Note: the PDK is modified. The flow below ran on ASAP7 with modified .lib files, in which the cells' delays, pin capacitances and power were randomly rescaled. The results are therefore not those of the original ASAP7. The other PDK files (.lef, .gds, wire RC) are unchanged.

`src/rtl/rps_match_scorer.sv`:
```
//------------------------------------------------------------------------------
// Module      : rps_match_scorer
// Description : Match scorer for the stone-paper-scissors round arbiter.
//               Accepts one ASCII round result per valid/ready handshake
//               (0x00 tie, 0x31 P1, 0x32 P2, anything else invalid). It keeps
//               per-player scores, a round count and an error count. It
//               declares a winner on first-to-WIN_TARGET and then holds the
//               result until match_clear or reset.
// Optional    : `define DRAW_LIMIT_EN ends the match as a draw (winner 2'b11)
//               when the valid-round count reaches MAX_ROUNDS with no winner.
// Ports       : clk, rst_n (async, active low), ena (block enable)
//               result_code/result_valid/result_ready : result handshake
//               match_clear                           : synchronous restart
//               p1_score, p2_score, round_cnt, err_cnt, last_result,
//               match_over, match_winner              : display outputs
// Revision    : 1.0 - initial release
//------------------------------------------------------------------------------
`default_nettype none

module rps_match_scorer #(
   parameter int WIN_TARGET = 3,
   parameter int SCORE_W    = 4,
   parameter int MAX_ROUNDS = 15
) (
   input  logic               clk,
   input  logic               rst_n,
   input  logic               ena,
   input  logic [7:0]         result_code,
   input  logic               result_valid,
   output logic               result_ready,
   input  logic               match_clear,
   output logic [SCORE_W-1:0] p1_score,
   output logic [SCORE_W-1:0] p2_score,
   output logic [7:0]         round_cnt,
   output logic [3:0]         err_cnt,
   output logic [1:0]         last_result,
   output logic               match_over,
   output logic [1:0]         match_winner
);

   localparam logic [SCORE_W-1:0] c_WIN_SCORE = SCORE_W'(WIN_TARGET);

   // Elaboration-time parameter legality checks.
   if ((WIN_TARGET < 1) || (WIN_TARGET > (2**SCORE_W - 1))) begin : g_chk_win
      $error("rps_match_scorer: WIN_TARGET out of range");
   end
   if ((MAX_ROUNDS < 1) || (MAX_ROUNDS > 255)) begin : g_chk_max
      $error("rps_match_scorer: MAX_ROUNDS out of range");
   end

   typedef enum logic [0:0] {
      ST_PLAY = 1'b0,
      ST_DONE = 1'b1
   } state_t;

   state_t             state_q, state_d;
   logic [SCORE_W-1:0] p1_q, p1_d, p2_q, p2_d;
   logic [SCORE_W-1:0] p1_inc, p2_inc;
   logic [7:0]         round_q, round_d, round_inc;
   logic [3:0]         err_q, err_d, err_inc;
   logic [1:0]         last_q, last_d;
   logic [1:0]         winner_q, winner_d;
   logic               accept;
   logic               player_win;

   assign result_ready = ena & (state_q == ST_PLAY);
   assign accept       = result_valid & result_ready;

   // Saturating increments; scores cannot wrap because reaching
   // WIN_TARGET ends the match.
   assign p1_inc    = p1_q + SCORE_W'(1);
   assign p2_inc    = p2_q + SCORE_W'(1);
   assign round_inc = (round_q == 8'hFF) ? round_q : round_q + 8'd1;
   assign err_inc   = (err_q == 4'hF) ? err_q : err_q + 4'd1;

   always_comb begin
      state_d    = state_q;
      p1_d       = p1_q;
      p2_d       = p2_q;
      round_d    = round_q;
      err_d      = err_q;
      last_d     = last_q;
      winner_d   = winner_q;
      player_win = 1'b0;

      // Clear outranks a same-cycle accept: that result is dropped.
      if (match_clear) begin
         state_d  = ST_PLAY;
         p1_d     = '0;
         p2_d     = '0;
         round_d  = '0;
         err_d    = '0;
         last_d   = 2'b00;
         winner_d = 2'b00;
      end else if (accept) begin
         case (result_code)
            8'h00: begin
               last_d  = 2'b00;
               round_d = round_inc;
            end
            8'h31: begin
               last_d  = 2'b01;
               round_d = round_inc;
               p1_d    = p1_inc;
               if (p1_inc == c_WIN_SCORE) begin
                  player_win = 1'b1;
                  winner_d   = 2'b01;
                  state_d    = ST_DONE;
               end
            end
            8'h32: begin
               last_d  = 2'b10;
               round_d = round_inc;
               p2_d    = p2_inc;
               if (p2_inc == c_WIN_SCORE) begin
                  player_win = 1'b1;
                  winner_d   = 2'b10;
                  state_d    = ST_DONE;
               end
            end
            default: begin
               last_d = 2'b11;
               err_d  = err_inc;
            end
         endcase
`ifdef DRAW_LIMIT_EN
         // Only a valid round can hit the limit; a win on that same round
         // takes precedence over the draw.
         if ((last_d != 2'b11) && !player_win && (round_d == 8'(MAX_ROUNDS))) begin
            winner_d = 2'b11;
            state_d  = ST_DONE;
         end
`endif
      end
   end

   always_ff @(posedge clk or negedge rst_n) begin
      if (!rst_n) begin
         state_q  <= ST_PLAY;
         p1_q     <= '0;
         p2_q     <= '0;
         round_q  <= '0;
         err_q    <= '0;
         last_q   <= 2'b00;
         winner_q <= 2'b00;
      end else begin
         state_q  <= state_d;
         p1_q     <= p1_d;
         p2_q     <= p2_d;
         round_q  <= round_d;
         err_q    <= err_d;
         last_q   <= last_d;
         winner_q <= winner_d;
      end
   end

   assign p1_score     = p1_q;
   assign p2_score     = p2_q;
   assign round_cnt    = round_q;
   assign err_cnt      = err_q;
   assign last_result  = last_q;
   assign match_over   = (state_q == ST_DONE);
   assign match_winner = winner_q;

endmodule

`default_nettype wire

```
`config.mk`:
```
export PLATFORM = asap7
export DESIGN_NAME = rps_match_scorer
export DESIGN_NICKNAME = d
export VERILOG_FILES = /design/src/rtl/rps_match_scorer.sv
export SDC_FILE = /design/constraint.sdc
export NUM_CORES = 1
export LEC_CHECK = 0
export BUFFER_PORTS_ARGS = -buffer_cell BUFx2_ASAP7_75t_R
export CAP_MARGIN = 30
export CORE_UTILIZATION = 48
export CORNER = TC
export DETAILED_ROUTE_END_ITERATION = 12
export PLACE_DENSITY = 0.73
export SLEW_MARGIN = 20
export SYNTH_ARGS = -nofsm -noshare
export SYNTH_HDL_FRONTEND = slang
export SYNTH_SLANG_ARGS = --single-unit
export TC_NLDM_LIB_FILES = /design/modified/asap7sc7p5t_AO_RVT_TT_nldm_211120.lib /design/modified/asap7sc7p5t_INVBUF_RVT_TT_nldm_220122.lib /design/modified/asap7sc7p5t_OA_RVT_TT_nldm_211120.lib /design/modified/asap7sc7p5t_SIMPLE_RVT_TT_nldm_211120.lib /design/modified/asap7sc7p5t_SEQ_RVT_TT_nldm_220123.lib
```
`constraint.sdc`:
```
# times in ps, capacitances in fF
create_clock -name clk -period 780 [get_ports clk]
set_clock_uncertainty 15 [all_clocks]
set_input_delay 117 -clock clk [delete_from_list [all_inputs] [get_ports clk]]
set_output_delay 117 -clock clk [all_outputs]
set_load 3 [all_outputs]
```
`asap7_excerpts/config.mk`:
```
# Excerpt of asap7/config.mk
# The design's config.mk overrides what is set with ?=.
export DONT_USE_CELLS          = *x1p*_ASAP7* *xp*_ASAP7*
export DONT_USE_CELLS          += SDF* ICG*
export MIN_ROUTING_LAYER       ?= M2
export MIN_CLK_ROUTING_LAYER   ?= M4
export MAX_ROUTING_LAYER       ?= M7
```
`asap7_excerpts/tech.lef`:
```
# Excerpt of asap7/lef/asap7_tech_1x_201209.lef
LAYER M1
  TYPE ROUTING ;
  DIRECTION VERTICAL ;
  PITCH 0.036 ;
  WIDTH 0.018 ;
END M1
LAYER M2
  TYPE ROUTING ;
  DIRECTION HORIZONTAL ;
  WIDTH 0.018 ;
  PITCH 0.045 0.036 ;
END M2
LAYER M3
  TYPE ROUTING ;
  DIRECTION VERTICAL ;
  PITCH 0.036 ;
  WIDTH 0.018 ;
END M3
LAYER M4
  TYPE ROUTING ;
  DIRECTION HORIZONTAL ;
  PITCH 0.048 ;
  WIDTH 0.024 ;
END M4
LAYER M5
  TYPE ROUTING ;
  DIRECTION VERTICAL ;
  PITCH 0.048 ;
  WIDTH 0.024 ;
END M5
LAYER M6
  TYPE ROUTING ;
  DIRECTION HORIZONTAL ;
  PITCH 0.064 ;
  WIDTH 0.032 ;
END M6
LAYER M7
  TYPE ROUTING ;
  DIRECTION VERTICAL ;
  PITCH 0.064 ;
  WIDTH 0.032 ;
  TYPE ROUTING ;
  DIRECTION VERTICAL ;
END M7
# Excerpt of asap7/lef/asap7sc7p5t_28_R_1x_220121a.lef
SITE asap7sc7p5t
  CLASS CORE ;
  SIZE 0.054 BY 0.270 ;
END asap7sc7p5t
```
`asap7_excerpts/setRC.tcl`:
```
# Excerpt of asap7/setRC.tcl
# Resistance in kohm and capacitance in fF, per um of wire. Final timing uses extracted values instead.
set_layer_rc -layer M2 -resistance 4.62311E-02 -capacitance 1.84542E-01
set_layer_rc -layer M3 -resistance 3.63251E-02 -capacitance 1.53955E-01
set_layer_rc -layer M4 -resistance 2.03083E-02 -capacitance 1.89434E-01
set_layer_rc -layer M5 -resistance 1.93005E-02 -capacitance 1.71593E-01
set_layer_rc -layer M6 -resistance 1.18619E-02 -capacitance 1.76146E-01
set_layer_rc -layer M7 -resistance 1.25311E-02 -capacitance 1.47030E-01
set_wire_rc -signal -resistance 3.23151E-02 -capacitance 1.73323E-01
set_wire_rc -clock -resistance 5.13971E-02 -capacitance 1.44549E-01
```
`asap7_excerpts/modified/cells.lib`:
```
/* modified .lib (not the original values) */
/* Excerpt of the modified library that the flow read. Cells: for some kinds of gate, the type with
   the most instances after synthesis of the first run. Some cells of the worst setup path after
   synthesis of the first run are included. Delay tables are given for some arcs of that path, cut
   to the rows and columns near its slews and loads. The other tables are samples, cut to their
   first index points. All files have the units and conditions of the first. Other cells, attributes
   and tables are omitted. */
/* /design/modified/asap7sc7p5t_AO_RVT_TT_nldm_211120.lib (modified) */
library (asap7sc7p5t_AO_RVT_TT_nldm_211120) {
  delay_model : table_lookup;
  capacitive_load_unit (1,ff);
  leakage_power_unit : "1pW";
  time_unit : "1ps";
  voltage_unit : "1V";
  nom_voltage : 0.7;
  lu_table_template (delay_template_7x7_x1) {
    variable_1 : input_net_transition;
    variable_2 : total_output_net_capacitance;
  }
  cell (AOI21x1_ASAP7_75t_R) {
    area : 0.11664;
    leakage_power () {
      value : 215.83;
    }
    pin (Y) {
      direction : output;
      function : "(!A1 * !B) + (!A2 * !B)";
      timing () {
        related_pin : "A2";
        timing_sense : negative_unate;
        timing_type : combinational;
        cell_rise (delay_template_7x7_x1) {
          index_1 ("20, 40, 80");
          index_2 ("0.36, 0.72, 1.44");
          values ( \
            "11.2222, 12.7047, 15.4527", \
            "14.1069, 15.9088, 19.2205", \
            "18.0401, 20.45, 24.5847" \
          );
        }
      }
    }
    pin (A1) {
      direction : input;
      capacitance : 1.21265;
      rise_capacitance : 1.19772;
      fall_capacitance : 1.21265;
    }
    pin (A2) {
      direction : input;
      capacitance : 1.04999;
      rise_capacitance : 1.04999;
      fall_capacitance : 1.04909;
    }
    pin (B) {
      direction : input;
      capacitance : 1.23646;
      rise_capacitance : 1.23646;
      fall_capacitance : 1.23432;
    }
  }
}
/* /design/modified/asap7sc7p5t_INVBUF_RVT_TT_nldm_220122.lib (modified) */
library (asap7sc7p5t_INVBUF_RVT_TT_nldm_211120) {
  lu_table_template (delay_template_7x7_x1) {
    variable_1 : input_net_transition;
    variable_2 : total_output_net_capacitance;
  }
  power_lut_template (power_template_7x7_x1) {
    variable_1 : input_transition_time;
    variable_2 : total_output_net_capacitance;
  }
  cell (BUFx12f_ASAP7_75t_R) {
    area : 0.26244;
    pin (Y) {
      direction : output;
      function : "A";
      timing () {
        related_pin : "A";
        timing_sense : positive_unate;
        timing_type : combinational;
        cell_fall (delay_template_7x7_x1) {
          index_1 ("10, 20, 40");
          index_2 ("5.76, 11.52");
          values ( \
            "25.37, 28.6836", \
            "30.2715, 33.573", \
            "38.6243, 42.0349" \
          );
        }
      }
    }
    pin (A) {
      direction : input;
      capacitance : 2.06173;
      rise_capacitance : 2.06173;
      fall_capacitance : 2.06044;
    }
  }
  cell (BUFx2_ASAP7_75t_R) {
    area : 0.0729;
    leakage_power () {
      value : 304.23;
    }
    pin (Y) {
      direction : output;
      function : "A";
    }
    pin (A) {
      direction : input;
      capacitance : 0.470166;
      rise_capacitance : 0.470166;
      fall_capacitance : 0.470122;
    }
  }
  cell (INVx1_ASAP7_75t_R) {
    area : 0.04374;
    leakage_power () {
      value : 59.8558;
    }
    pin (Y) {
      direction : output;
      function : "!A";
      timing () {
        related_pin : "A";
        timing_sense : negative_unate;
        timing_type : combinational;
        cell_rise (delay_template_7x7_x1) {
          index_1 ("5, 10");
          index_2 ("0.72, 1.44");
          values ( \
            "6.49272, 9.25077", \
            "8.1774, 10.9189" \
          );
        }
      }
      internal_power () {
        related_pin : "A";
        rise_power (power_template_7x7_x1) {
          index_1 ("5, 10");
          index_2 ("0.72, 1.44, 2.88");
          values ( \
            "0.0972608, 0.0998056, 0.101525", \
            "0.0929896, 0.0953904, 0.0961256" \
          );
        }
      }
    }
    pin (A) {
      direction : input;
      capacitance : 0.489743;
      rise_capacitance : 0.489743;
      fall_capacitance : 0.489521;
    }
  }
}
/* /design/modified/asap7sc7p5t_OA_RVT_TT_nldm_211120.lib (modified) */
library (asap7sc7p5t_OA_RVT_TT_nldm_211120) {
  lu_table_template (delay_template_7x7_x1) {
    variable_1 : input_net_transition;
    variable_2 : total_output_net_capacitance;
  }
  cell (OA21x2_ASAP7_75t_R) {
    area : 0.10206;
    leakage_power () {
      value : 359.2;
    }
    pin (Y) {
      direction : output;
      function : "(A1 * B) + (A2 * B)";
      timing () {
        related_pin : "A1";
        timing_sense : positive_unate;
        timing_type : combinational;
        cell_fall (delay_template_7x7_x1) {
          index_1 ("5, 10, 20");
          index_2 ("1.44, 2.88, 5.76");
          values ( \
            "32.9256, 37.7369, 45.6525", \
            "34.6612, 39.4592, 47.3866", \
            "38.1438, 42.9361, 50.8683" \
          );
        }
      }
    }
    pin (A1) {
      direction : input;
      capacitance : 0.571325;
      rise_capacitance : 0.563559;
      fall_capacitance : 0.571325;
    }
    pin (A2) {
      direction : input;
      capacitance : 0.602438;
      rise_capacitance : 0.601442;
      fall_capacitance : 0.602438;
    }
    pin (B) {
      direction : input;
      capacitance : 0.589834;
      rise_capacitance : 0.589834;
      fall_capacitance : 0.582064;
    }
  }
}
/* /design/modified/asap7sc7p5t_SIMPLE_RVT_TT_nldm_211120.lib (modified) */
library (asap7sc7p5t_SIMPLE_RVT_TT_nldm_211120) {
  lu_table_template (delay_template_7x7_x1) {
    variable_1 : input_net_transition;
    variable_2 : total_output_net_capacitance;
  }
  power_lut_template (power_template_7x7_x1) {
    variable_1 : input_transition_time;
    variable_2 : total_output_net_capacitance;
  }
  cell (AND2x2_ASAP7_75t_R) {
    area : 0.08748;
    leakage_power () {
      value : 245.649;
    }
    pin (Y) {
      direction : output;
      function : "(A * B)";
      timing () {
        related_pin : "A";
        timing_sense : positive_unate;
        timing_type : combinational;
        cell_rise (delay_template_7x7_x1) {
          index_1 ("5, 10");
          index_2 ("1.44, 2.88");
          values ( \
            "16.8746, 19.9862", \
            "17.9264, 21.0287" \
          );
        }
      }
      internal_power () {
        related_pin : "B";
        rise_power (power_template_7x7_x1) {
          index_1 ("5, 10");
          index_2 ("1.44, 2.88");
          values ( \
            "0.189105, 0.197666", \
            "0.185452, 0.193919" \
          );
        }
      }
    }
    pin (A) {
      direction : input;
      capacitance : 0.381828;
      rise_capacitance : 0.381828;
      fall_capacitance : 0.371381;
    }
    pin (B) {
      direction : input;
      capacitance : 0.415794;
      rise_capacitance : 0.41556;
      fall_capacitance : 0.415794;
    }
  }
  cell (NAND2x1_ASAP7_75t_R) {
    area : 0.08748;
    leakage_power () {
      value : 101.271;
    }
    pin (Y) {
      direction : output;
      function : "(!A) + (!B)";
      timing () {
        related_pin : "A";
        timing_sense : negative_unate;
        timing_type : combinational;
        cell_rise (delay_template_7x7_x1) {
          index_1 ("5, 10");
          index_2 ("0.72, 1.44");
          values ( \
            "11.7261, 15.0757", \
            "13.6645, 17.124" \
          );
        }
      }
    }
    pin (A) {
      direction : input;
      capacitance : 1.12881;
      rise_capacitance : 1.12881;
      fall_capacitance : 1.08753;
    }
    pin (B) {
      direction : input;
      capacitance : 1.12898;
      rise_capacitance : 1.12728;
      fall_capacitance : 1.12898;
    }
  }
  cell (NOR2x1_ASAP7_75t_R) {
    area : 0.08748;
    leakage_power () {
      value : 161.664;
    }
    pin (Y) {
      direction : output;
      function : "(!A * !B)";
      timing () {
        related_pin : "A";
        timing_sense : negative_unate;
        timing_type : combinational;
        cell_rise (delay_template_7x7_x1) {
          index_1 ("5, 10, 20");
          index_2 ("0.72, 1.44, 2.88");
          values ( \
            "8.16661, 10.6354, 15.4988", \
            "9.48967, 11.9779, 16.8667", \
            "11.5903, 14.3591, 19.2741" \
          );
        }
      }
    }
    pin (A) {
      direction : input;
      capacitance : 1.01137;
      rise_capacitance : 0.97338;
      fall_capacitance : 1.01137;
    }
    pin (B) {
      direction : input;
      capacitance : 1.02735;
      rise_capacitance : 1.02735;
      fall_capacitance : 1.02486;
    }
  }
  cell (OR4x1_ASAP7_75t_R) {
    area : 0.10206;
    leakage_power () {
      value : 194.531;
    }
    pin (Y) {
      direction : output;
      function : "(A) + (B) + (C) + (D)";
    }
    pin (A) {
      direction : input;
      capacitance : 0.47694;
      rise_capacitance : 0.47694;
      fall_capacitance : 0.473998;
    }
    pin (B) {
      direction : input;
      capacitance : 0.441484;
      rise_capacitance : 0.432859;
      fall_capacitance : 0.441484;
    }
    pin (C) {
      direction : input;
      capacitance : 0.438222;
      rise_capacitance : 0.429623;
      fall_capacitance : 0.438222;
    }
    pin (D) {
      direction : input;
      capacitance : 0.453786;
      rise_capacitance : 0.443834;
      fall_capacitance : 0.453786;
    }
  }
  cell (OR4x2_ASAP7_75t_R) {
    area : 0.11664;
    pin (Y) {
      direction : output;
      function : "(A) + (B) + (C) + (D)";
      timing () {
        related_pin : "D";
        timing_sense : positive_unate;
        timing_type : combinational;
        cell_fall (delay_template_7x7_x1) {
          index_1 ("5, 10, 20");
          index_2 ("2.88, 5.76, 11.52");
          values ( \
            "71.7003, 82.2878, 99.4179", \
            "73.2181, 83.814, 100.952", \
            "75.8591, 86.4751, 103.614" \
          );
        }
      }
    }
    pin (A) {
      direction : input;
      capacitance : 0.475402;
      rise_capacitance : 0.475402;
      fall_capacitance : 0.47459;
    }
    pin (B) {
      direction : input;
      capacitance : 0.441262;
      rise_capacitance : 0.431886;
      fall_capacitance : 0.441262;
    }
    pin (C) {
      direction : input;
      capacitance : 0.438659;
      rise_capacitance : 0.429556;
      fall_capacitance : 0.438659;
    }
    pin (D) {
      direction : input;
      capacitance : 0.45259;
      rise_capacitance : 0.442748;
      fall_capacitance : 0.45259;
    }
  }
  cell (TIEHIx1_ASAP7_75t_R) {
    area : 0.04374;
    leakage_power () {
      value : 1.16619;
    }
    pin (H) {
      direction : output;
      function : "1";
    }
  }
  cell (XNOR2x2_ASAP7_75t_R) {
    area : 0.16038;
    leakage_power () {
      value : 532.208;
    }
    pin (Y) {
      direction : output;
      function : "(A * B) + (!A * !B)";
      timing () {
        related_pin : "A";
        timing_sense : positive_unate;
        timing_type : combinational;
        when : "B";
        cell_rise (delay_template_7x7_x1) {
          index_1 ("5, 10, 20");
          index_2 ("1.44, 2.88");
          values ( \
            "32.6224, 38.1279", \
            "34.3424, 39.8472", \
            "37.6915, 43.178" \
          );
        }
      }
    }
    pin (A) {
      direction : input;
      capacitance : 0.768397;
      rise_capacitance : 0.76503;
      fall_capacitance : 0.768397;
    }
    pin (B) {
      direction : input;
      capacitance : 0.742875;
      rise_capacitance : 0.742875;
      fall_capacitance : 0.660258;
    }
  }
}
/* /design/modified/asap7sc7p5t_SEQ_RVT_TT_nldm_220123.lib (modified) */
library (asap7sc7p5t_SEQ_RVT_TT_nldm_220123) {
  lu_table_template (delay_template_7x7) {
    variable_1 : input_net_transition;
    variable_2 : total_output_net_capacitance;
  }
  power_lut_template (passive_power_template_7x1) {
    variable_1 : input_transition_time;
  }
  cell (DFFASRHQNx1_ASAP7_75t_R) {
    area : 0.37908;
    leakage_power () {
      value : 447.26;
    }
    pin (QN) {
      direction : output;
      function : "IQN";
      timing () {
        related_pin : "CLK";
        timing_sense : non_unate;
        timing_type : rising_edge;
        cell_rise (delay_template_7x7) {
          index_1 ("5, 10");
          index_2 ("0.72, 1.44");
          values ( \
            "78.4676, 86.4031", \
            "81.1064, 89.0393" \
          );
        }
      }
    }
    pin (CLK) {
      direction : input;
      capacitance : 0.370319;
      rise_capacitance : 0.370319;
      fall_capacitance : 0.368877;
      internal_power () {
        when : "(!D * !RESETN * !SETN * !QN)";
        rise_power (passive_power_template_7x1) {
          index_1 ("5, 10");
          values ( \
            "0.264344, 0.261467" \
          );
        }
      }
    }
    pin (D) {
      direction : input;
      capacitance : 0.449343;
      rise_capacitance : 0.449343;
      fall_capacitance : 0.447004;
    }
    pin (RESETN) {
      direction : input;
      capacitance : 0.591832;
      rise_capacitance : 0.591832;
      fall_capacitance : 0.589859;
    }
    pin (SETN) {
      direction : input;
      capacitance : 0.86356;
      rise_capacitance : 0.861792;
      fall_capacitance : 0.86356;
    }
    ff (IQN,IQNN) {
      clear : "!SETN";
      clocked_on : "CLK";
      next_state : "!D";
      preset : "!RESETN";
    }
  }
}
```
The following results are with the modified .lib, not the original.
The excerpt's cells in the synthesized netlist of the first run:

Cells by type
* INVx1: number 30, total area 1.312 um^2
* DFFASRHQNx1: number 25, total area 9.477 um^2
* AND2x2: number 13, total area 1.137 um^2
* XNOR2x2: number 7, total area 1.123 um^2
* OA21x2: number 7, total area 0.714 um^2
* OR4x1: number 7, total area 0.714 um^2
* AOI21x1: number 4, total area 0.467 um^2
* NOR2x1: number 4, total area 0.350 um^2
* NAND2x1: number 3, total area 0.262 um^2
* BUFx2: number 3, total area 0.219 um^2
* BUFx12f: number 1, total area 0.262 um^2
* OR4x2: number 1, total area 0.117 um^2
* TIEHIx1: number 1, total area 0.044 um^2
* types not in the excerpt (14): number 47, total area 5.322 um^2
* total: number 153, total area 21.520 um^2

Worst setup path after synthesis of the first run, arc by arc:

OpenSTA, ideal clock, no wires.

* kind: input to register
* input arrival: 117.0 ps

Arc by arc
* OR4x2: arc D to Y, edge in and out fall to fall, input slew 0.0 ps, load capacitance 4.36 fF, arc delay 75.6 ps
* OR2x6: arc B to Y, edge in and out fall to fall, input slew 39.7 ps, load capacitance 3.22 fF, arc delay 49.9 ps
* BUFx12f: arc A to Y, edge in and out fall to fall, input slew 17.5 ps, load capacitance 6.71 fF, arc delay 29.6 ps
* OA21x2: arc A1 to Y, edge in and out fall to fall, input slew 13.0 ps, load capacitance 1.86 fF, arc delay 37.1 ps
* OR5x1: arc D to Y, edge in and out fall to fall, input slew 18.1 ps, load capacitance 1.05 fF, arc delay 70.8 ps
* AOI21x1: arc A2 to Y, edge in and out fall to rise, input slew 27.0 ps, load capacitance 0.45 fF, arc delay 12.6 ps

* data arrival time: 392.7 ps
* required time: 728.2 ps
* path slack: 335.5 ps

The following results are with the modified .lib, not the original.
==> results of run 1 <==
-- layout by cell type, fill, tap and decap left out --
master       netlist  final
AND2x2            13     13
OR4x1              7      7
BUFx2              3     41
XNOR2x2            7      7
OR5x1              5      5
NAND3x1            2      2
OR2x2              2      2
INVx4              0      1
TIEHIx1            1     25
AOI211x1           1      1
AND4x1             1      1
AND3x1             9      9
NAND2x1            3      3
OR4x2              1      1
NOR3x1             2      2
OR3x1              7      7
INVx1             30     30
XNOR2x1            3      3
AO32x1             2      2
OA21x2             7      7
AO21x1             3      3
OA211x2            3      3
NOR2x1             4      4
OR2x6              1      1
AOI21x1            4      4
OAI21x1            6      6
DFFASRHQNx1       25     25
-- report_power, final --
group          switching, W  internal [W]   total [W]
clock             0.0000109    0.00000454   0.0000154
sequential      0.000000883     0.0000223   0.0000232
combinational    0.00000604    0.00000383  0.00000990
total             0.0000178     0.0000306   0.0000485
-- sequential cells by signal, indices dropped and copies added, names as in the netlist --
name / flops
last_result: 2
p1_score: 4
match_winner: 2
match_over: 1
round_cnt: 8
err_cnt: 4
p2_score: 4
-- critical path: cells and delay by family, from the launching register on --
family / cells / cell delay, ps
buf+inv: 2 / 72
flops: 1 / 128
-- metal layers --
layer	global-route usage (%)	wire length [um]	share of wire, %	up-vias
M1	-	-	-	604
M2	15.2	160	40	853
M3	13.0	186	46	90
M4	2.49	37	9.2	18
M5	2.43	19	4.7	0
M6	0	0	0	0
M7	0	0	0	-
-- worst paths after layout --
check                           cells after the start  slack [ps]                        to
worst max-delay path                                2         377                err_cnt[0]
worst min-delay path                                1          26  round_cnt[0]$_DFFE_PN0P_
worst max register to register                      5         388   p1_score[3]$_DFFE_PN0P_
worst min register to register                      1          69  round_cnt[4]$_DFFE_PN0P_
max in group asynchronous                           1         689   p2_score[1]$_DFFE_PN0P_
min in group clk                                    2          40  round_cnt[7]$_DFFE_PN0P_
-- synthesized netlist by cell type --
library cell   n  share of area (%)
DFFASRHQNx1   25                 44
BUFx12f        1                1.2
XNOR2x1        3                2.4
BUFx2          3                1.0
OR2x6          1               0.81
AND4x1         1               0.47
AO21x1         3                1.2
NAND3x1        2                1.5
NOR3x1         2                1.5
AO32x1         2                1.1
NAND2x1        3                1.2
OR2x2          2               0.81
OR4x1          7                3.3
TIEHIx1        1               0.20
OR3x1          7                2.8
AND2x2        13                5.3
OR4x2          1               0.54
OR5x1          5                2.7
INVx1         30                6.1
AOI21x1        4                2.2
XNOR2x2        7                5.2
OA211x2        3                1.6
AND3x1         9                3.7
AOI211x1       1               0.81
OA21x2         7                3.3
NOR2x1         4                1.6
OAI21x1        6                3.3
-- stage by stage --
step / util (%) / total power, W / std cells
6_report: 61.7 / 0.0000485 / 263
2_1_floorplan: - / 0.0000306 / 177
3_3_place_gp: 61.0 / 0.0000338 / 259
5_1_grt: 61.7 / 0.0000503 / 263
4_1_cts: 61.7 / 0.0000489 / 263
3_5_place_dp: 61.0 / 0.0000339 / 259
-- cell type report --
class | count | area share (%)
tie | 25 | 4.12
clock inverter | 1 | 0.329
clock buffer | 3 | 0.823
inverter | 30 | 4.94
timing repair buffer | 38 | 10.4
tap | 48 | 5.27
sequential | 25 | 35.7
multi-input combinational | 93 | 38.4
-- kinds of logic (layout without fill, tap and decap cells) --
| family | after synthesis | after routing | synth area share (%) |
|---|---|---|---|
| and+or+nand+nor | 57 | 57 | 26.3 |
| other | 1 | 25 | 0.203 |
| DFF | 25 | 25 | 44.0 |
| buffers and inverters | 34 | 72 | 8.33 |
| AOI/OAI and AO/OA | 26 | 26 | 13.5 |
| xor gates and xnor gates | 10 | 10 | 7.66 |
==> run metrics, run 1 <==
number of distinct library cells after synthesis 27; Seq/Total Area, Yosys 44.0%; endpoints failing setup 0; row count 24; number of fill cells 268; pre-CTS WS 315 ps; CP max stage delay 128 ps; Design Area, Final 26.6 sq um; Mapped Avg Cell Area 0.141 sq um; MaxCap Viol Count 0; chip width 8.70 um; fin crit share 51.6%; endpoints failing hold 0; vias in the first global route 1,502; Slew Limit Headroom 56.0%; critical-path cell list INVx1 > BUFx2; CTS buffer count 3; outcome complete, no violations; 1st-iter DRT viols 9; worst skew pair latency 69 ps; Worst Hold Class in2async; crit path time final 403 ps; Via-to-Cell Ratio 5.95; CTS tree built; Worst R2R Start match_over$_DFFE_PN0P_; Max Slew Vio Count 0; clk buf depth 2; Critical Path Start err_cnt[0]$_DFFE_PN0P_; critical path class reg2out; wirelength, routed 403 um; mapped cell area 21.5 sq um; first-pass GRT wire length 669 um; Yosys reg bits 25; Setup TNS 0 ps; Critical Path AT 271 ps; largest net degree at the start of global routing 26; First-pass DRT Iterations 2; PortBufs 38; GRT Total Usage 6.76%; diodes inserted 0; global route overflow 0; root buffer cell BUFx2; DR WL/cell 1.53 um; CP max-delay cell DFFASRHQNx1; CP Data Required Time 648 ps; DRT antenna net count 0; Startpoint Class flop; Synth Instances 153; area delta synth->final 23.4%; Reg area 9.48 sq um; Initial Util 50.0%; post-CTS repair timing setup buffer count 0; worst-path fanout max 4; layout cell share with drive strength beyond 1 35.3%; CORE AREA 43.0 sq um; DR DRC count 0; CTS resizes 0; fin nets 229; Slew @ Worst Pin 141 ps; DIE AREA 75.6 sq um; area of the multi-input gates 10.2 sq um; RSZ-0062 raised after global routing false; Detailed Place HPWL 311 um; vias 1,565; Post-Place Cell Area 26.3 sq um; Pleak 37.2 nW; Die H 8.70 um; CP endpoint kind primary output; YS warnings 1; H-tree lvl count 1; pwr dens 1820 nW/um^2; Ports 39; hold slack 25.5 ps; final worst slack 377 ps; # clock sinks 25; f_max 2.48 GHz; Reg clk slew, reported paths 58 ps; Worst VDD drop 787 uV; cts hold-fix bufs 0; RePlAce Congestion 0.524
(Power assumes the default switching activity.)
==> inputs of run 2 (changes only) <==
--- a/config.mk
+++ b/config.mk
@@ -5,12 +5,13 @@
 export SDC_FILE = /design/constraint.sdc
 export NUM_CORES = 1
 export LEC_CHECK = 0
+export ABC_AREA = 1
 export BUFFER_PORTS_ARGS = -buffer_cell BUFx2_ASAP7_75t_R
 export CAP_MARGIN = 30
 export CORE_UTILIZATION = 48
 export CORNER = TC
 export DETAILED_ROUTE_END_ITERATION = 12
-export PLACE_DENSITY = 0.73
+export PLACE_DENSITY = 0.71
 export SLEW_MARGIN = 20
 export SYNTH_ARGS = -nofsm -noshare
 export SYNTH_HDL_FRONTEND = slang
==> constraint.sdc (replaced) <==
# times in ps, capacitances in fF
create_clock -name clk -period 400 [get_ports clk]
set_clock_uncertainty 15 [all_clocks]
set_input_delay 60 -clock clk [delete_from_list [all_inputs] [get_ports clk]]
set_output_delay 60 -clock clk [all_outputs]
set_load 3 [all_outputs]
The following results are with the modified .lib, not the original.
==> run 2 against run 1 <==
Net effect: clock-buffer cell count rose by 1; critical path type unchanged; critical endpoint is now round_cnt[0]; sequential share of layout area down 6.8 points; register-to-register slack worse by 320 ps; cell area rose by 24%; combinational power rose to 4.9 times the previous value; via count grew 27%; die area up 23%; flip-flop and latch count is the same.
==> run metrics, run 2 <==
outcome complete, no violations; largest net degree at the start of global routing 26; CTS resizes 0; Design Area, Final 32.8 sq um; Ports 39; fin crit share 93.4%; global route overflow 0; Slew Limit Headroom 57.2%; GRT Total Usage 6.74%; Post-Place Cell Area 32.3 sq um; H-tree lvl count 1; clk buf depth 2; wirelength, routed 474 um; MaxCap Viol Count 0; post-CTS repair timing setup buffer count 0; Critical Path AT 299 ps; pre-CTS WS 81.0 ps; row count 27; area of the multi-input gates 14.7 sq um; internal power 0.0000819 W; layout cell share with drive strength beyond 1 30.6%; number of distinct library cells after synthesis 31; Synth Flop Type DFFASRHQNx1; Post-Place Cells 341; critical-path cell list INVx1 > BUFx2; cts hold-fix bufs 3; Die H 9.63 um; sequential share of power 43.7%; Startpoint Class flop; Reg area 9.48 sq um; RSZ-0062 raised after global routing false; most area-consuming cells after synthesis DFFASRHQNx1 (34%), NOR2x1 (12%), AOI21x1 (10%); Seq/Total Area, Yosys 33.9%; Worst Hold Class in2reg; CP endpoint kind primary output; mapped cell area 28.0 sq um; Setup TNS 0 ps; DIE AREA 92.8 sq um; Detailed Place HPWL 368 um; CP max-delay cell DFFASRHQNx1; 1st-iter DRT viols 24; endpoints failing hold 0; crit path time final 374 ps; Cell Count, Final, Fillers Out 348; endpoints failing setup 0; pwr dens 4190 nW/um^2; root buffer cell BUFx2; crit-path leading delay family flip-flops; chip width 9.63 um; worst-path fanout max 5; final worst slack 26.5 ps; First-pass DRT Iterations 3; PortBufs 38; Worst VDD drop 1210 uV; top-count cell post-synth INVx1; Max Slew Vio Count 0; area leader, netlist DFFASRHQNx1; CORE AREA 55.1 sq um; Mapped Avg Cell Area 0.121 sq um; Logic pwr share 35.3%; Synth Instances 232; Slew @ Worst Pin 137 ps; Net Switching 0.0000558 W; CP max stage delay 147 ps; most frequent cells in the layout INVx1 (45), BUFx2 (45), NOR2x1 (38); CTS tree built; Reg clk slew, reported paths 51 ps; Switching Fraction 40.5%; Via-to-Cell Ratio 5.70; diodes inserted 0; worst skew pair latency 67 ps; hold slack 5.84 ps; number of fill cells 340; DR WL/cell 1.36 um; Yosys reg bits 25; RePlAce Congestion 0.520; # clock sinks 25; vias 1,982; DR DRC count 0; first-pass GRT wire length 796 um; Initial Util 50.8%; critical path class reg2out; Yosys top cell area share 33.9%; vias in the first global route 1,845; CP Data Required Time 325 ps; clock share of power 21.0%; Crit path buffers/inverters 2; CTS buffer count 3; Async SR Flop Fraction 100%; f_max 2.68 GHz; DRT antenna net count 0; area delta synth->final 17.3%; Pleak 43.0 nW; YS warnings 1; max reg flops 8; fin nets 308; Commonest cells post-synth INVx1 (45), NOR2x1 (38), AOI21x1 (25), DFFASRHQNx1 (25), AND3x1 (24)
-- run 2: cell families (layout without fill, tap and decap cells) --
| logic type | count (synthesis) | in the layout | synth area share, % |
|---|---|---|---|
| AOI/OAI and AO/OA | 42 | 42 | 17.6 |
| and+or+nand+nor | 97 | 97 | 32.7 |
| other | 1 | 25 | 0.156 |
| buffers and inverters | 63 | 101 | 13.4 |
| DFF | 25 | 25 | 33.9 |
| xor gates and xnor gates | 4 | 4 | 2.29 |
-- run 2: path summary, 6_finish.rpt --
path,end,startpoint,depth (start not counted),slack [ps]
max,round_cnt[0],round_cnt[0]$_DFFE_PN0P_,2,26
min,p1_score[3]$_DFFE_PN0P_,match_clear,4,6
max reg2reg,round_cnt[0]$_DFFE_PN0P_,match_over$_DFFE_PN0P_,6,72
min reg2reg,err_cnt[3]$_DFFE_PN0P_,err_cnt[3]$_DFFE_PN0P_,1,67
max in group asynchronous,round_cnt[6]$_DFFE_PN0P_,rst_n,3,311
min in group asynchronous,p1_score[3]$_DFFE_PN0P_,rst_n,3,21
-- run 2: final cells by class --
type	instances	area share, %
Timing Repair Buffer	43	9.64
Inverter	54	7.69
Clock buffer	4	0.888
Tap cell	54	4.80
Sequential cell	25	28.9
Tie cell	25	3.33
Multi-Input combinational cell	143	44.8
-- run 2: power by group through the flow --
stage	clock, W	combinational, W	sequential [W]
3_5_place_dp	0	0.0000484	0.0000620
3_3_place_gp	0	0.0000483	0.0000620
4_1_cts	0.0000301	0.0000490	0.0000602
6_report	0.0000289	0.0000486	0.0000602
5_1_grt	0.0000316	0.0000516	0.0000608
2_1_floorplan	0	0.0000446	0.0000580
-- run 2: per-stage QoR --
step / power (W) / util [%]
CTS: 0.000139 / 59.6
global route: 0.000144 / 59.6
finish: 0.000138 / 59.6
floorplan: 0.000103 / -
global placement: 0.000110 / 58.6
detailed placement: 0.000110 / 58.6
-- run 2: worst reg2reg max path: stages (launching register included) --
cell and delay, ps:
DFFASRHQNx1 110, AND3x1 35, NOR2x1 27, AOI21x1 61, AND2x2 38, NOR2x1 14, NOR2x2 10
-- run 2: per-layer routing --
| layer | wire length [um] | vias up | GRT usage (%) |
|---|---|---|---|
| M1 | - | 811 | - |
| M2 | 194 | 1061 | 15.5 |
| M3 | 222 | 86 | 12.9 |
| M4 | 37 | 24 | 2.13 |
| M5 | 20 | 0 | 2.51 |
| M6 | 0 | 0 | 0 |
| M7 | 0 | - | 0 |
==> inputs of run 3 (changes only) <==
--- a/config.mk
+++ b/config.mk
@@ -5,13 +5,12 @@
 export SDC_FILE = /design/constraint.sdc
 export NUM_CORES = 1
 export LEC_CHECK = 0
-export ABC_AREA = 1
 export BUFFER_PORTS_ARGS = -buffer_cell BUFx2_ASAP7_75t_R
 export CAP_MARGIN = 30
 export CORE_UTILIZATION = 48
 export CORNER = TC
 export DETAILED_ROUTE_END_ITERATION = 12
-export PLACE_DENSITY = 0.71
+export PLACE_DENSITY = 0.73
 export SLEW_MARGIN = 20
 export SYNTH_ARGS = -nofsm -noshare
 export SYNTH_HDL_FRONTEND = slang
The following results are with the modified .lib, not the original.
==> run 3 against run 2 <==
Net effect: first-iteration DRC count is 71% lower; via count shrank 20%; power down 30%; critical path type is now reg2reg; combinational power shrank 55%; clock power is 3% higher; largest power group unchanged; sequential power is 26% lower; hold slack got worse by 1.1 ps; final cell count fell by 22%; cell area is 17% lower; highest routed layer unchanged.
==> run metrics, run 3 (synthesized netlist as in run 1, its figures left out) <==
diodes inserted 0; worst-path fanout max 5; Pleak 39.3 nW; Slew Limit Headroom 60.1%; Die H 8.70 um; vias 1,592; crit path time final 387 ps; f_max 2.58 GHz; DIE AREA 75.6 sq um; Critical Path AT 423 ps; largest net degree at the start of global routing 26; Reg area 9.48 sq um; Reg clk slew, reported paths 59 ps; fin crit share 96.9%; layout cell share with drive strength beyond 1 37.7%; Startpoint Class flop; post-CTS repair timing setup buffer count 0; max reg flops 8; M2 WL 155 um; cts hold-fix bufs 3; Tot Pwr 0.0000966 W; row count 24; Setup TNS 0 ps; CP max-delay cell DFFASRHQNx1; CP max stage delay 122 ps; vias in the first global route 1,597; critical path class reg2reg; CORE AREA 43.0 sq um; pwr dens 3550 nW/um^2; endpoints failing hold 0; Crit path buffers/inverters 0; CP Data Required Time 435 ps; fin nets 237; # clock sinks 25; CTS tree built; most common cell after layout, fill and taps aside BUFx2; chip width 8.70 um; critical-path cell list OR5x1 > OR3x1 > OR4x1 > OAI21x1; RePlAce Congestion 0.516; MaxCap Viol Count 0; most frequent cells in the layout BUFx2 (44), INVx1 (30), DFFASRHQNx1 (25), TIEHIx1 (25), AND2x2 (13); Worst Hold Class in2reg; Slew @ Worst Pin 128 ps; CTS resizes 0; area of the multi-input gates 10.2 sq um; DRT antenna net count 0; Ports 39; Initial Util 50.0%; wirelength, routed 415 um; crit-path leading delay family simple AND/OR/NAND/NOR gates; first-pass GRT wire length 702 um; root buffer cell BUFx2; PortBufs 38; Worst VDD drop 1080 uV; hold slack 4.71 ps; Via-to-Cell Ratio 5.87; outcome complete, no violations; Max Slew Vio Count 0; Detailed Place HPWL 326 um; CP endpoint kind flop; GRT Total Usage 7.02%; DR DRC count 0; M4 WL 37 um; M3 wire len 207 um; RSZ-0062 raised after global routing false; First-pass DRT Iterations 2; H-tree lvl count 1; global route overflow 0; endpoints failing setup 0; number of fill cells 231; CTS buffer count 3; clk buf depth 2; area delta synth->final 26.5%; worst skew pair latency 71 ps; DR WL/cell 1.53 um; 1st-iter DRT viols 7
run 3: cell type report:
type                    instances  share of cell area (%)
well taps                      48                    5.14
inverters                      30                    4.82
clock inverters                 1                   0.321
repair buffers                 46                    12.6
flip-flops and latches         25                    34.8
tie cells                      25                    4.02
multi-input cells              93                    37.5
clock buffers                   3                   0.803
run 3: final timing paths:
path	startpoint	end	slack [ps]	cells after the start
min in group asynchronous	rst_n	round_cnt[0]$_DFFE_PN0P_	12	3
max in group asynchronous	rst_n	match_winner[0]$_DFFE_PN0P_	317	3
max reg2reg	round_cnt[4]$_DFFE_PN0P_	round_cnt[6]$_DFFE_PN0P_	13	4
min reg2reg	round_cnt[4]$_DFFE_PN0P_	round_cnt[4]$_DFFE_PN0P_	69	1
max	round_cnt[4]$_DFFE_PN0P_	round_cnt[6]$_DFFE_PN0P_	13	4
min	match_clear	round_cnt[7]$_DFFE_PN0P_	5	3
run 3: per-layer routing:
layer,global-route usage (%),vias up,part of all wire (%)
M7,0,-,0
M3,14.5,91,50
M5,2.09,0,3.6
M1,-,619,-
M2,15.0,862,37
M4,2.54,20,8.9
M6,0,0,0
run 3: tightest hold or removal path, stage by stage:
cell and delay [ps]:
BUFx2 18, BUFx2 38, AOI21x1 11
run 3: power by group:
part	switching (W)	internal [W]	leakage (nW)
Sequential	0.00000124	0.0000434	5.58
Combinational	0.0000129	0.00000921	33.1
Clock	0.0000210	0.00000881	0.576
Total	0.0000351	0.0000614	39.3
run 3: stage by stage:
stage / area [sq um] / util [%] / cells / setup WS [ps]
6_report: 27.2 / 63.2 / 271 / 12.5
5_1_grt: 27.2 / 63.2 / 271 / 1.67
4_1_cts: 27.2 / 63.2 / 271 / 14.8
3_5_place_dp: 26.7 / 62.0 / 264 / 13.9
3_3_place_gp: 26.7 / 62.0 / 264 / 16.2
2_1_floorplan: 22.6 / - / 177 / 12.5
